==> src/rtl/fmap_pkg.sv <==
// Shared types and elaboration helpers for the feature-map write scheduler.
package fmap_pkg;

   typedef enum logic {FILL, WAIT_REL} fmap_wr_state_t;

   function automatic int unsigned total_pixels(input int unsigned width);
      return width * width;
   endfunction

   // Index width that stays at least one bit for single-entry ranges.
   function automatic int unsigned idx_width(input int unsigned n);
      return (n > 1) ? $clog2(n) : 1;
   endfunction

endpackage

==> src/rtl/rr_multi_grant.sv <==
// Combinational round-robin arbiter granting up to ProcessingElements requesters per cycle,
// scanning upward from rr_ptr_i and assigning ports in scan order.
module rr_multi_grant
   import fmap_pkg::*;
#(
   parameter int unsigned NumberOfK          = 4,
   parameter int unsigned ProcessingElements = 2,
   parameter int unsigned KidxW              = 2
) (
   input  logic [NumberOfK-1:0]                        req_i,
   input  logic [KidxW-1:0]                            rr_ptr_i,
   output logic [ProcessingElements-1:0]               gnt_valid_o,
   output logic [ProcessingElements-1:0][KidxW-1:0]    gnt_idx_o,
   output logic [NumberOfK-1:0]                        gnt_mask_o,
   output logic [KidxW-1:0]                            rr_ptr_o
);

   localparam int unsigned PortW = idx_width(ProcessingElements);

   always_comb begin
      int unsigned port;
      int unsigned idx;
      gnt_valid_o = '0;
      gnt_idx_o   = '0;
      gnt_mask_o  = '0;
      rr_ptr_o    = rr_ptr_i;
      port        = 0;
      idx         = 0;
      for (int unsigned i = 0; i < NumberOfK; i++) begin
         idx = (32'(rr_ptr_i) + i) % NumberOfK;
         if (req_i[KidxW'(idx)] && (port < ProcessingElements)) begin
            gnt_valid_o[PortW'(port)] = 1'b1;
            gnt_idx_o[PortW'(port)]   = KidxW'(idx);
            gnt_mask_o[KidxW'(idx)]   = 1'b1;
            // Pointer moves just past the most recently granted kernel.
            rr_ptr_o                  = KidxW'((idx + 1) % NumberOfK);
            port                      = port + 1;
         end
      end
   end

endmodule

==> src/rtl/fmap_write_scheduler.sv <==
// Buffers one pixel per kernel stream and issues round-robin BRAM writes, one frame at a time,
// stalling after each frame until the readout side releases the buffer.
module fmap_write_scheduler
   import fmap_pkg::*;
#(
   parameter int unsigned NumberOfK          = 4,
   parameter int unsigned BitSize            = 32,
   parameter int unsigned ProcessingElements = 2,
   parameter int unsigned ImageWidth         = 4,
   parameter int unsigned AddrWidth          = 32
) (
   input  logic                                           clk_i,
   input  logic                                           res_i,
   input  logic [NumberOfK-1:0]                           in_valid_i,
   input  logic [NumberOfK-1:0][BitSize-1:0]              in_data_i,
   output logic [NumberOfK-1:0]                           in_ready_o,
   output logic [ProcessingElements-1:0]                  wr_en_o,
   output logic [ProcessingElements-1:0][AddrWidth-1:0]   wr_addr_o,
   output logic [ProcessingElements-1:0][BitSize-1:0]     wr_data_o,
   output logic                                           frame_done_o,
   input  logic                                           buf_release_i
);

   localparam int unsigned TotalPixels = total_pixels(ImageWidth);
   localparam int unsigned KIDX_W      = idx_width(NumberOfK);
   localparam int unsigned CNT_W       = $clog2(TotalPixels + 1);
   localparam logic [CNT_W-1:0] CntMax = CNT_W'(TotalPixels);

   if ((ProcessingElements > NumberOfK) || (BitSize > 32) ||
       (longint'(NumberOfK) * longint'(TotalPixels) > (longint'(1) << AddrWidth)))
   begin : g_param_err
      $error("fmap_write_scheduler: illegal parameter combination");
   end

   fmap_wr_state_t state_q, state_d;

   logic [NumberOfK-1:0]                         hold_v_q, hold_v_d;
   logic [NumberOfK-1:0][BitSize-1:0]            hold_d_q, hold_d_d;
   logic [NumberOfK-1:0][CNT_W-1:0]              acc_cnt_q, acc_cnt_d;
   logic [NumberOfK-1:0][CNT_W-1:0]              wr_cnt_q, wr_cnt_d;
   logic [KIDX_W-1:0]                            rr_ptr_q, rr_ptr_d, rr_ptr_nxt;
   logic [ProcessingElements-1:0]                wr_en_q, wr_en_d;
   logic [ProcessingElements-1:0][AddrWidth-1:0] wr_addr_q, wr_addr_d;
   logic [ProcessingElements-1:0][BitSize-1:0]   wr_data_q, wr_data_d;
   logic                                         frame_done_q, frame_done_d;

   logic [ProcessingElements-1:0]                gnt_valid;
   logic [ProcessingElements-1:0][KIDX_W-1:0]    gnt_idx;
   logic [NumberOfK-1:0]                         gnt_mask, req, accept;
   logic                                         fill, release_buf, frame_complete;

   assign req = hold_v_q & {NumberOfK{fill}};

   rr_multi_grant #(
      .NumberOfK          (NumberOfK),
      .ProcessingElements (ProcessingElements),
      .KidxW              (KIDX_W)
   ) u_rr_multi_grant (
      .req_i       (req),
      .rr_ptr_i    (rr_ptr_q),
      .gnt_valid_o (gnt_valid),
      .gnt_idx_o   (gnt_idx),
      .gnt_mask_o  (gnt_mask),
      .rr_ptr_o    (rr_ptr_nxt)
   );

   always_ff @(posedge clk_i) begin
      if (res_i) begin
         state_q <= FILL;
      end else begin
         state_q <= state_d;
      end
   end

   always_comb begin
      state_d = state_q;
      unique case (state_q)
         FILL:     if (frame_complete) state_d = WAIT_REL;
         WAIT_REL: if (buf_release_i)  state_d = FILL;
      endcase
   end

   always_comb begin
      fill         = 1'b0;
      release_buf  = 1'b0;
      frame_done_d = 1'b0;
      unique case (state_q)
         FILL: begin
            fill         = 1'b1;
            frame_done_d = frame_complete;
         end
         WAIT_REL: release_buf = buf_release_i;
      endcase
   end

   // A held pixel may be replaced in the same cycle it is granted.
   always_comb begin
      for (int k = 0; k < NumberOfK; k++) begin
         in_ready_o[k] = fill && !res_i && (acc_cnt_q[k] < CntMax) &&
                         (!hold_v_q[k] || gnt_mask[k]);
      end
   end

   assign accept = in_ready_o & in_valid_i;

   always_comb begin
      hold_v_d       = hold_v_q;
      hold_d_d       = hold_d_q;
      acc_cnt_d      = acc_cnt_q;
      wr_cnt_d       = wr_cnt_q;
      frame_complete = 1'b1;
      for (int k = 0; k < NumberOfK; k++) begin
         if (gnt_mask[k]) begin
            hold_v_d[k] = 1'b0;
            wr_cnt_d[k] = wr_cnt_q[k] + CNT_W'(1);
         end
         if (accept[k]) begin
            hold_v_d[k]  = 1'b1;
            hold_d_d[k]  = in_data_i[k];
            acc_cnt_d[k] = acc_cnt_q[k] + CNT_W'(1);
         end
         if (wr_cnt_d[k] != CntMax) frame_complete = 1'b0;
      end
      if (release_buf) begin
         acc_cnt_d = '0;
         wr_cnt_d  = '0;
      end
      rr_ptr_d = release_buf ? '0 : rr_ptr_nxt;
   end

   always_comb begin
      wr_en_d   = '0;
      wr_addr_d = wr_addr_q;
      wr_data_d = wr_data_q;
      for (int j = 0; j < ProcessingElements; j++) begin
         if (gnt_valid[j]) begin
            wr_en_d[j]   = 1'b1;
            wr_addr_d[j] = AddrWidth'(gnt_idx[j]) * AddrWidth'(TotalPixels) +
                           AddrWidth'(wr_cnt_q[gnt_idx[j]]);
            wr_data_d[j] = hold_d_q[gnt_idx[j]];
         end
      end
   end

   always_ff @(posedge clk_i) begin
      if (res_i) begin
         hold_v_q     <= '0;
         hold_d_q     <= '0;
         acc_cnt_q    <= '0;
         wr_cnt_q     <= '0;
         rr_ptr_q     <= '0;
         wr_en_q      <= '0;
         wr_addr_q    <= '0;
         wr_data_q    <= '0;
         frame_done_q <= 1'b0;
      end else begin
         hold_v_q     <= hold_v_d;
         hold_d_q     <= hold_d_d;
         acc_cnt_q    <= acc_cnt_d;
         wr_cnt_q     <= wr_cnt_d;
         rr_ptr_q     <= rr_ptr_d;
         wr_en_q      <= wr_en_d;
         wr_addr_q    <= wr_addr_d;
         wr_data_q    <= wr_data_d;
         frame_done_q <= frame_done_d;
      end
   end

   assign wr_en_o      = wr_en_q;
   assign wr_addr_o    = wr_addr_q;
   assign wr_data_o    = wr_data_q;
   assign frame_done_o = frame_done_q;

endmodule

==> config.mk <==
export PLATFORM = ihp-sg13g2
export DESIGN_NAME = fmap_write_scheduler
export DESIGN_NICKNAME = d
export VERILOG_FILES = /design/src/rtl/fmap_pkg.sv /design/src/rtl/rr_multi_grant.sv /design/src/rtl/fmap_write_scheduler.sv
export SDC_FILE = /design/constraint.sdc
export NUM_CORES = 1
export LEC_CHECK = 0
export BUFFER_PORTS_ARGS = -buffer_cell sg13g2_buf_2
export CORE_MARGIN = 20
export CORE_UTILIZATION = 42
export DETAILED_ROUTE_END_ITERATION = 10
export MAX_ROUTING_LAYER = Metal4
export PLACE_DENSITY = 0.65
export SYNTH_ARGS = -nofsm -noshare
export SYNTH_HDL_FRONTEND = slang
export SYNTH_SLANG_ARGS = --single-unit
==> constraint.sdc <==
create_clock -name clk_i -period 1.5 [get_ports clk_i]
set_input_delay 0.225 -clock clk_i [delete_from_list [all_inputs] [get_ports clk_i]]
set_output_delay 0.225 -clock clk_i [all_outputs]
set_load 0.01 [all_outputs]
# --- Word-level counts from Yosys, hierarchy flattened ---
# Cells that the tools add are included.
op_classes:
  n_mul: 0
  bitwise: 9
  div_mod_pow: 0
  n_addsub: 18
  n_eq_ne: 4
  n_mux: 81
  n_shift: 0
  order_cmp: 23
  reduce_logical: 35
ops:
  columns: ["op", "count"]
  rows:
  - ["$bmux 32 s2", 2]
  - ["$mux 32", 4]
  - ["$lt 32x2->1 const B", 2]
  - ["$add 5x1->5 const B", 8]
  - ["$add 32x1->32 const B", 1]
  - ["$mux 1", 31]
  - ["$mux 5", 6]
  - ["$mux 4", 7]
  - ["$mux 2", 11]
  - ["$bmux 5 s2", 2]
  - ["$lt 5x5->1 const B", 4]
  - ["$ne 5x5->1 const B", 4]
  - ["$logic_and 1x1->1", 19]
  - ["$lt 2x3->1 const B", 6]
  - ["$add 6x5->7", 2]
  - ["$bwmux 4", 3]
  - ["$or 4x4->4", 3]
  - ["$add 2x1->2 const B", 4]
  - ["$and 4x4->4", 2]
  - ["$bmux 1 s2", 4]
  - ["$demux 1 s2", 4]
  - ["$ge 2x1->1 const B", 4]
  - ["$lt 1x2->1 const B", 4]
  - ["$reduce_bool 2->1", 4]
  - ["13 further kinds", 29]
word_totals:
  n_memories: 0
  ff_bits: 306
  in_bits: 135
  mem_bits_ro: 0
  wordCells: 194
  ramBits: 0
  latch_bits: 0

# --- Logic depth before layout (Yosys ltp) ---
# Gate-level depths: netlist of the first run.
logic_depth:
  ltp_word: 22
  depth_mapped: 14

# --- By module ---
# A second synthesis of the first run with hierarchy kept.
hier_totals:
  hier_cells: 1366
  hier_area_um2: 24398.1
by_module_without_submodules:
  columns: ["module", "cells_per_inst", "seq_area_each_um2", "area_per_inst_um2", "n_inst"]
  rows:
  - ["fmap_write_scheduler", 1272, 12541.1, 23463.8, 1]
  - ["rr_multi_grant", 94, 0.0, 934.3, 1]

# --- Worst setup path after synthesis of the first run ---
# OpenSTA, ideal clock, no wires.
synth_timing:
  path_type: "reg-to-reg"
  from: "register rr_ptr_q[0]"
  to: "register wr_data_q (netlist bit wr_data_o[17])"
  stages_incl_launch_ff: 13
  required_ns: 1.374
  period_less_slack_ns: 1.597
  slack_ns: -0.097
  t_arrival_ns: 1.471
  path_cell_list: "dfrbpq_1 buf_16 mux2_1 buf_4 a22oi_1 buf_4 o21ai_1 a22oi_1 buf_8 buf_8 mux4_1 nand2_1 a21oi_1"
synth_via:
  elab_chain_cells: 17
synth_rtl:
  columns: ["item", "line_no", "source"]
  rows:
  - ["start: declaration", "fmap_write_scheduler.sv:41", "logic [KIDX_W-1:0] rr_ptr_q, rr_ptr_d, rr_ptr_nxt;"]
  - ["start signal: assignment", "fmap_write_scheduler.sv:161", "rr_ptr_q <= rr_ptr_d;"]
  - ["parallel branches: the longest is 17 deep, another holds $lt 32x2->1", null, null]
  - ["end signal: assignment", "fmap_write_scheduler.sv:164", "wr_data_q <= wr_data_d;"]
  - ["end: declaration", "fmap_write_scheduler.sv:44", "logic [ProcessingElements-1:0][BitSize-1:0] wr_data_q, wr_data_d;"]
# Parallel ways; which one is timed is not known. The select of a mux whose other input is x is not followed.
# A chain may end at the register's enable or synchronous reset.

# --- Worst setup path after layout of the first run ---
layout_timing:
  from: "register rr_ptr_q[0]"
  to: "register wr_data_q (netlist bit wr_data_o[58])"
# The elaborated chain is that of the path after synthesis.

==> impl_metrics.tcl, run 1 <==
set metrics [dict create \
    hold_class "primary input to flop" \
    place_congestion 0.680 \
    required_ps 1670 \
    finalSetupViolations 237 \
    grt_use_total_pct 13.9 \
    grt_pass1_vias 12700 \
    seqCellArea_sq_um 12600 \
    crit_start "rr_ptr_q[0]$_SDFFE_PP0P_" \
    cts_sinks 256 \
    cts_buffers 41 \
    drt_pass1_iterations 5 \
    cp_max_fo 8 \
    outcome "finished with violations" \
    gr-total-overflow 0 \
    routed-wl-metal4_um 2240 \
    place_hpwl_um 51500 \
    rsz0062_at_grt "yes" \
    hold_viol 0 \
    ctsHoldBuffers 0 \
    violations "negative setup slack" \
    taps 0 \
    synth_flop_cell "dfrbpq_1" \
    grt_pass1_wl_um 94200 \
    nFillCells 3042 \
    io_pins 270 \
    die_w_um 286 \
    clk_pin_slew_worst_paths_ps 30 \
    min_period_ps 1810 \
    n_antenna_cell 0 \
    fin_util_pct 60.7 \
    synthCells 1489 \
    antenna_found_initial 0 \
    fp.dieH_um 286 \
    setup_slack_ps -313 \
    drtIter0Drc 555 \
    coreArea_sq_um 59300 \
    final_cell_area_sq_um 36000 \
    final_nets 2373 \
    placed_area_sq_um 31100 \
    cts_tree "built" \
    dp_slack_ps -379 \
    cp_cell_sequence "buf_8, and2_1, a22oi_1, buf_1, or3_1, a221oi_1, buf_4, buf_8, buf_16, mux2_1, a22oi_1, nand2_1" \
    ir_worst_vdd_uv 21800 \
    ctsLongestPathBuffers 3 \
    viasPerCell 5.57 \
    clk_latency_ps 300 \
    p_per_area_nw_per_um2 559 \
    min_from "in_data_i[81]" \
    fanout_violations 0 \
    crit_type "flop to flop" \
    finalCritPeriodShare_pct 121 \
    syn_avg_cell_area_sq_um 17.0 \
    htreeDepth 3 \
    num_rows 64 \
    ys_seq_elements 256 \
    p_total_mw 20.1 \
    drv_slew 0 \
    drtAntennaViolNets 0 \
    endpoint_kind "flop" \
    fin_setup_tns_ps -39020 \
    synth_area_sq_um 25300 \
    yosysWarnings 1 \
    wirelength_um 65800 \
    multiInputGateArea_sq_um 12000 \
    fin_skew_ps 8.18 \
    arrival_ps 1990 \
    numPortBuffers 219 \
    crit_slowest_cell "a221oi_1" \
    grt_max_degree 9 \
    wl_metal2_um 36500 \
    post-route-drc-count 0 \
    area_growth_pct 42.3 \
    worst_slew_pin_slew_ps 250 \
    crit-reg2reg-launch "rr_ptr_q[0]$_SDFFE_PP0P_" \
    avgRoutedWirePerCell_um 29.4 \
    clockRootBuffer "buf_8" \
    power_leakage_nw 1730 \
    start_util_pct 42.7 \
    seq_area_frac_synth_pct 49.5 \
    fmax_mhz 552 \
    maxCapViolations 0 \
    vias 12500 \
    synth_cell_types 36 \
    die-area_sq_um 81500 \
    cp_slowest_stage_delay_ps 230 \
    slew_headroom_pct 90.0 \
    start_kind "flop" \
    dr_wl_metal3_um 27000 \
    drive_gt1_share_pct 34.4 \
]
==> cell usage after synthesis (6+ instances only) <==
cell type  count  area [sq um]
mux4_1        40          1520
mux2_1        80          1450
nand4_1        9          98.0
buf_8         21           495
xnor2_1       21           305
buf_4         15           218
nand3_1       18           163
dfrbpq_1     256         12500
a22oi_1       46           499
buf_1        111           806
a21o_1         8           102
a21oi_1      194          1760
inv_1         19           103
nor3_1         9          81.6
nor2b_1       10          90.7
buf_2         35           318
xor2_1        17           247
nand2_1      433          3140
or2_1          6          54.4
o21ai_1       24           218
nor2_1        59           428
and2_1        22           200
==> layout make-up <==
type | instances | area share, %
Clock buffer | 41 | 4.62
Inverter | 19 | 0.292
Multi-Input combinational cell | 1029 | 33.4
Sequential cell | 256 | 34.8
Tie cell | 306 | 6.16
Timing Repair Buffer | 585 | 20.7
==> per-stage QoR <==
stage | hold WS, ps | std cells
detailed placement | 275 | 2122
global route | 59.7 | 2236
floorplan | 261 | 1793
CTS | 65.4 | 2208
finish | 100 | 2236
global placement | 270 | 2122
==> cell usage in the layout (no fill, tap or decap), drive strengths merged, types with 9 or more instances in the layout <==
cell type / instances
nor3: 9
dfrbpq: 256
mux4: 40
mux2: 80
xor2: 17
nand4: 9
tielo: 50
a21oi: 197
nand2: 433
nor2: 62
inv: 19
xnor2: 21
tiehi: 256
o21ai: 24
and2: 22
nor2b: 11
a22oi: 46
buf: 626
nand3: 18
==> flip-flops by register name (all words and copies together), names as in the netlist <==
register,flops
wr_en_o,2
rr_ptr_q,2
hold_d_q,128
state_q,1
wr_data_o,64
frame_done_o,1
hold_v_q,4
acc_cnt_q,20
wr_cnt_q,20
wr_addr_o,14
==> repair_timing <==
item,in CTS,in global routing
pin swaps,85,105
setup buffers,46,34
hold endpoints to repair,0,0
setup endpoints to repair,242,249
gates resized for setup,167,286
==> critical path, delay by kind of cell (launching register included) <==
family                 cells  cell delay (ps)
AND/OR/NAND/NOR            3              290
multiplexers               1              160
AO/OA/AOI/OAI              3              430
buffers and inverters      5              590
flip-flops                 1              220
==> path summary, 6_finish.rpt <==
path | to | slack (ps) | cells after the start
min reg2reg | wr_addr_o[36]$_SDFFE_PP0P_ | 280 | 2
min | hold_d_q[81]$_SDFFE_PP0P_ | 100 | 3
max | wr_data_o[58]$_SDFFE_PP0P_ | -310 | 12
max reg2reg | wr_data_o[58]$_SDFFE_PP0P_ | -310 | 12
==> where the power goes <==
group,switching [mW],internal (mW)
clock network,2.01,3.54
logic,1.95,2.76
registers,0.178,9.69
total,4.14,16.0
==> routing by layer <==
layer | global-route usage [%] | part of all wire, % | vias to the layer above
Metal2 | 26.0 | 55 | 5753
Metal1 | - | - | 6417
Metal5 | - | 0 | -
Metal4 | 0.255 | 3.4 | 0
Metal3 | 15.1 | 41 | 286
==> cells by family (layout without fill, tap and decap cells) <==
| family | count (synthesis) | count (layout) | share of synthesized area [%] |
|---|---|---|---|
| AOI/OAI and AO/OA | 280 | 280 | 10.6 |
| other | 2 | 306 | 0.0573 |
| DFF | 256 | 256 | 49.5 |
| muxes | 120 | 120 | 11.8 |
| xor gates and xnor gates | 38 | 38 | 2.18 |
| and+or+nand+nor | 591 | 591 | 18.0 |
| buffers and inverters | 202 | 645 | 7.84 |
Power figures use the tool's default switching activity.
==> run 2, diff against run 1 <==
PLACE_DENSITY = 0.66   (was 0.65)
==> run 2 against run 1 <==
- the run still ends with negative setup slack unresolved
- sequential cell count is the same
- register-to-register slack better by 20 ps
- critical path depth grew 1
- routed wire length decreased by 3.2%
- sequential power hardly changed
- highest routed layer unchanged
==> impl_metrics.tcl, run 2 (synthesized netlist as in run 1, its figures left out) <==
set metrics [dict create \
    dp_slack_ps -296 \
    antenna_found_initial 0 \
    fanout_violations 0 \
    final_cell_area_sq_um 34900 \
    numPortBuffers 219 \
    finalSetupViolations 212 \
    min_from "in_data_i[107]" \
    coreArea_sq_um 59300 \
    post-route-drc-count 0 \
    placed_cells 2112 \
    viasPerCell 5.49 \
    arrival_ps 1960 \
    routed-wl-metal4_um 1630 \
    grt_max_degree 9 \
    final_common_cell "nand2_1" \
    final_nets 2346 \
    p_per_area_nw_per_um2 566 \
    place_hpwl_um 50700 \
    cts_tree "built" \
    largest_register_ffs 128 \
    place_congestion 0.711 \
    die-area_sq_um 81500 \
    r2r-end "wr_data_o[57]$_SDFFE_PP0P_" \
    min_period_ps 1790 \
    hold_ws_ps 102 \
    top_register "hold_d_q" \
    taps 0 \
    gr-total-overflow 0 \
    fin_util_pct 58.8 \
    final_cell_mix "337 x nand2_1, 260 x buf_2, 256 x tiehi" \
    wl_metal2_um 35600 \
    clk_pin_slew_worst_paths_ps 20 \
    grt_pass1_wl_um 93400 \
    setup_slack_ps -294 \
    drtAntennaViolNets 0 \
    multiInputGateArea_sq_um 11500 \
    io_pins 270 \
    crit_type "flop to flop" \
    cp_max_fo 8 \
    drt_pass1_iterations 4 \
    die_w_um 286 \
    endpoint_kind "flop" \
    whs_endpoint "hold_d_q[107]$_SDFFE_PP0P_" \
    clk_latency_ps 300 \
    grt_pass1_vias 12700 \
    dr_wl_metal3_um 26400 \
    ir_worst_vdd_uv 12100 \
    fmax_mhz 557 \
    maxCapViolations 0 \
    hold_viol 0 \
    num_rows 64 \
    highest_layer "Metal4" \
    n_antenna_cell 0 \
    hold_class "primary input to flop" \
    start_util_pct 42.7 \
    required_ps 1670 \
    fp.dieH_um 286 \
    vias 12100 \
    rsz0062_at_grt "yes" \
    crit-reg2reg-launch "rr_ptr_q[0]$_SDFFE_PP0P_" \
    power_leakage_nw 1770 \
    seqCellArea_sq_um 12600 \
    area_growth_pct 37.9 \
    violations "negative setup slack" \
    start_kind "flop" \
    r2r_slack_ps -290 \
    p_total_mw 19.7 \
    drv_slew 0 \
    wirelength_um 63700 \
    fin_skew_ps 8.35 \
    cts_buffers 41 \
    worst_slew_pin_slew_ps 215 \
    htreeDepth 3 \
    fin_setup_tns_ps -26570 \
    grt_use_total_pct 13.7 \
    cts_sinks 256 \
    slew_headroom_pct 91.4 \
    r2r.worst_path.cells 13 \
    holdPathStages 3 \
    drive_gt1_share_pct 27.5 \
    outcome "finished with violations" \
    avgRoutedWirePerCell_um 28.8 \
    clockRootBuffer "buf_8" \
    finalCritPeriodShare_pct 120 \
    instances_no_fill 2209 \
    placed_area_sq_um 31000 \
    drtIter0Drc 528 \
    nFillCells 3137 \
    ctsLongestPathBuffers 3 \
]
## run 2: what timing repair did
action | in CTS | in global routing
setup buffers | 42 | 20
gates resized for setup | 176 | 113
pin swaps | 62 | 38
hold endpoints to repair | 0 | 0
endpoints found under the setup margin | 230 | 248
hold buffers | 0 | 0
## run 2: metal layers
| layer | vias up | GRT usage [%] |
|---|---|---|
| Metal5 | - | - |
| Metal4 | 0 | 0.165 |
| Metal3 | 221 | 15.0 |
| Metal2 | 5535 | 25.7 |
| Metal1 | 6363 | - |
## run 2: critical path, stage by stage, from the launching register on
cell and delay, ps:
dfrbpq_2 230, buf_8 100, and2_1 100, a22oi_1 100, o21ai_1 120, a221oi_1 100, a221oi_1 180, buf_2 160
buf_8 110, buf_16 80, buf_1 80, mux2_1 170, a22oi_1 90, nand2_1 60
## run 2: area by class of cell
class	instances	share of cell area, %
clock buffers	41	4.77
inverters	19	0.301
multi-input cells	1029	32.9
flip-flops and latches	256	36.0
tie cells	306	6.36
repair buffers	558	19.7
## run 2: how the worst max path moves through the flow
stage                        startpoint                         end  slack [ps]  cells past startpoint
3_3_place_gp   rr_ptr_q[0]$_SDFFE_PP0P_  wr_data_o[41]$_SDFFE_PP0P_        -250                     11
6_report       rr_ptr_q[0]$_SDFFE_PP0P_  wr_data_o[57]$_SDFFE_PP0P_        -290                     13
3_5_place_dp   rr_ptr_q[1]$_SDFFE_PP0P_  wr_data_o[43]$_SDFFE_PP0P_        -300                     11
5_1_grt        rr_ptr_q[0]$_SDFFE_PP0P_  wr_data_o[57]$_SDFFE_PP0P_        -360                     13
2_1_floorplan  rr_ptr_q[0]$_SDFFE_PP0P_  acc_cnt_q[18]$_SDFFE_PP0P_         -50                     12
4_1_cts        rr_ptr_q[0]$_SDFFE_PP0P_  wr_data_o[45]$_SDFFE_PP0P_        -190                     12
## run 2: where the power goes
group | switching [mW] | internal, mW | total [mW]
Combinational | 1.83 | 2.53 | 4.36
Clock | 1.98 | 3.54 | 5.52
Sequential | 0.179 | 9.69 | 9.87
==> run 3, diff against run 2 <==
CTS_CLUSTER_SIZE = 8   (was default)
PLACE_DENSITY = 0.7   (was 0.66)
REMOVE_ABC_BUFFERS = 1   (was default)
==> run 3 against run 2 <==
- the run still ends with negative setup slack unresolved
- count of clock-buffer cells in the layout unchanged
- non-clock buffer count up 5
- first-iteration DRC count increased by 18%
==> impl_metrics.tcl, run 3 (synthesized netlist as in run 1, its figures left out) <==
set metrics [dict create \
    finalCritPeriodShare_pct 122 \
    clk_pin_slew_worst_paths_ps 30 \
    place_congestion 0.660 \
    io_pins 270 \
    ctsHoldBuffers 0 \
    gr-total-overflow 0 \
    r2r.worst_path.cells 11 \
    vias 12200 \
    wirelength_um 63200 \
    routed-wl-metal4_um 2670 \
    cts_tree "built" \
    clk_latency_ps 290 \
    power_leakage_nw 1810 \
    rsz0062_at_grt "yes" \
    fanout_violations 0 \
    area_growth_pct 35.5 \
    drt_pass1_iterations 5 \
    min_period_ps 1820 \
    drive_gt1_share_pct 23.4 \
    p_total_mw 19.7 \
    cts_sinks 256 \
    clockRootBuffer "buf_8" \
    maxCapViolations 0 \
    start_util_pct 42.7 \
    antenna_found_initial 0 \
    grt_pass1_wl_um 92400 \
    viasPerCell 5.52 \
    taps 0 \
    post-route-drc-count 0 \
    fp.dieH_um 286 \
    worst_slew_pin_slew_ps 263 \
    start_kind "flop" \
    fin_util_pct 57.8 \
    hold_class "primary input to flop" \
    drtIter0Drc 625 \
    ir_worst_vdd_uv 13500 \
    grt_max_degree 9 \
    final_cell_mix "396 x nand2_1, 270 x buf_2, 256 x tiehi" \
    wl_metal2_um 34700 \
    cp_max_fo 7 \
    die-area_sq_um 81500 \
    required_ps 1670 \
    cts_buffers 41 \
    grt_pass1_vias 12500 \
    avgRoutedWirePerCell_um 28.5 \
    num_rows 64 \
    htreeDepth 3 \
    numPortBuffers 219 \
    crit_type "flop to flop" \
    largest_register_ffs 128 \
    endpoint_kind "flop" \
    setup_slack_ps -325 \
    finalSetupViolations 237 \
    slew_headroom_pct 89.5 \
    outcome "finished with violations" \
    die_w_um 286 \
    final_nets 2351 \
    drv_slew 0 \
    place_hpwl_um 50700 \
    violations "negative setup slack" \
    coreArea_sq_um 59300 \
    holdPathStages 3 \
    fin_skew_ps 7.18 \
    dr_wl_metal3_um 25800 \
    drtAntennaViolNets 0 \
    n_antenna_cell 0 \
    grt_use_total_pct 13.6 \
    p_per_area_nw_per_um2 575 \
    arrival_ps 1990 \
    hold_viol 0 \
    ctsLongestPathBuffers 3 \
    final_common_cell "nand2_1" \
    fmax_mhz 548 \
    top_register "hold_d_q" \
    dp_slack_ps -426 \
    fin_setup_tns_ps -35940 \
]
==> run 3: timing repair <==
action	4_1_cts	5_1_grt
resized for setup	96	106
setup endpoints to repair	248	250
setup buffers	13	36
pin swaps	45	51
gates cloned	0	0
==> run 3: report_power, final <==
group | internal [mW] | switching (mW) | total [mW]
clock network | 3.54 | 1.99 | 5.53
logic | 2.51 | 1.81 | 4.33
registers | 9.69 | 0.173 | 9.86
==> run 3: area by class of cell <==
cell class / count / area [sq um]
Tie cell: 306 / 2220
Fill cell: 3160 / 25000
Sequential cell: 256 / 12600
Multi-Input combinational cell: 1029 / 11100
Inverter: 19 / 103
Clock buffer: 41 / 1660
Timing Repair Buffer: 563 / 6680
==> run 3: per-layer routing <==
metal	vias up	global-route usage [%]	part of all wire, %
Metal5	-	-	0
Metal4	0	0.504	4.2
Metal3	337	14.6	41
Metal2	5516	25.5	55
Metal1	6371	-	-
==> run 3: critical path, cell delays in order, from the launching register on <==
cell,delay [ps]
dfrbpq_2,220
buf_2,100
nor2b_2,80
a22oi_1,130
o21ai_1,130
a221oi_1,110
a221oi_1,210
buf_4,200
buf_4,140
mux2_1,180
a22oi_1,120
nand2_1,80
==> run 3: stage by stage <==
step                      area [sq um]  hold slack [ps]  std cells
after global routing             34300             58.5       2214
after CTS                        33300             69.5       2182
final                            34300              101       2214
after detailed placement         31000              272       2128
after global placement           31000              269       2128
after floorplan                  25600              261       1610
==> run 3: worst paths after layout <==
path                                                  from  slack [ps]                         end
worst max-delay path              rr_ptr_q[1]$_SDFFE_PP0P_        -320  wr_addr_o[32]$_SDFFE_PP0P_
worst min-delay path                        in_data_i[100]         100  hold_d_q[100]$_SDFFE_PP0P_
worst max register to register    rr_ptr_q[1]$_SDFFE_PP0P_        -320  wr_addr_o[32]$_SDFFE_PP0P_
worst min register to register  wr_data_o[61]$_SDFFE_PP0P_         280  wr_data_o[61]$_SDFFE_PP0P_
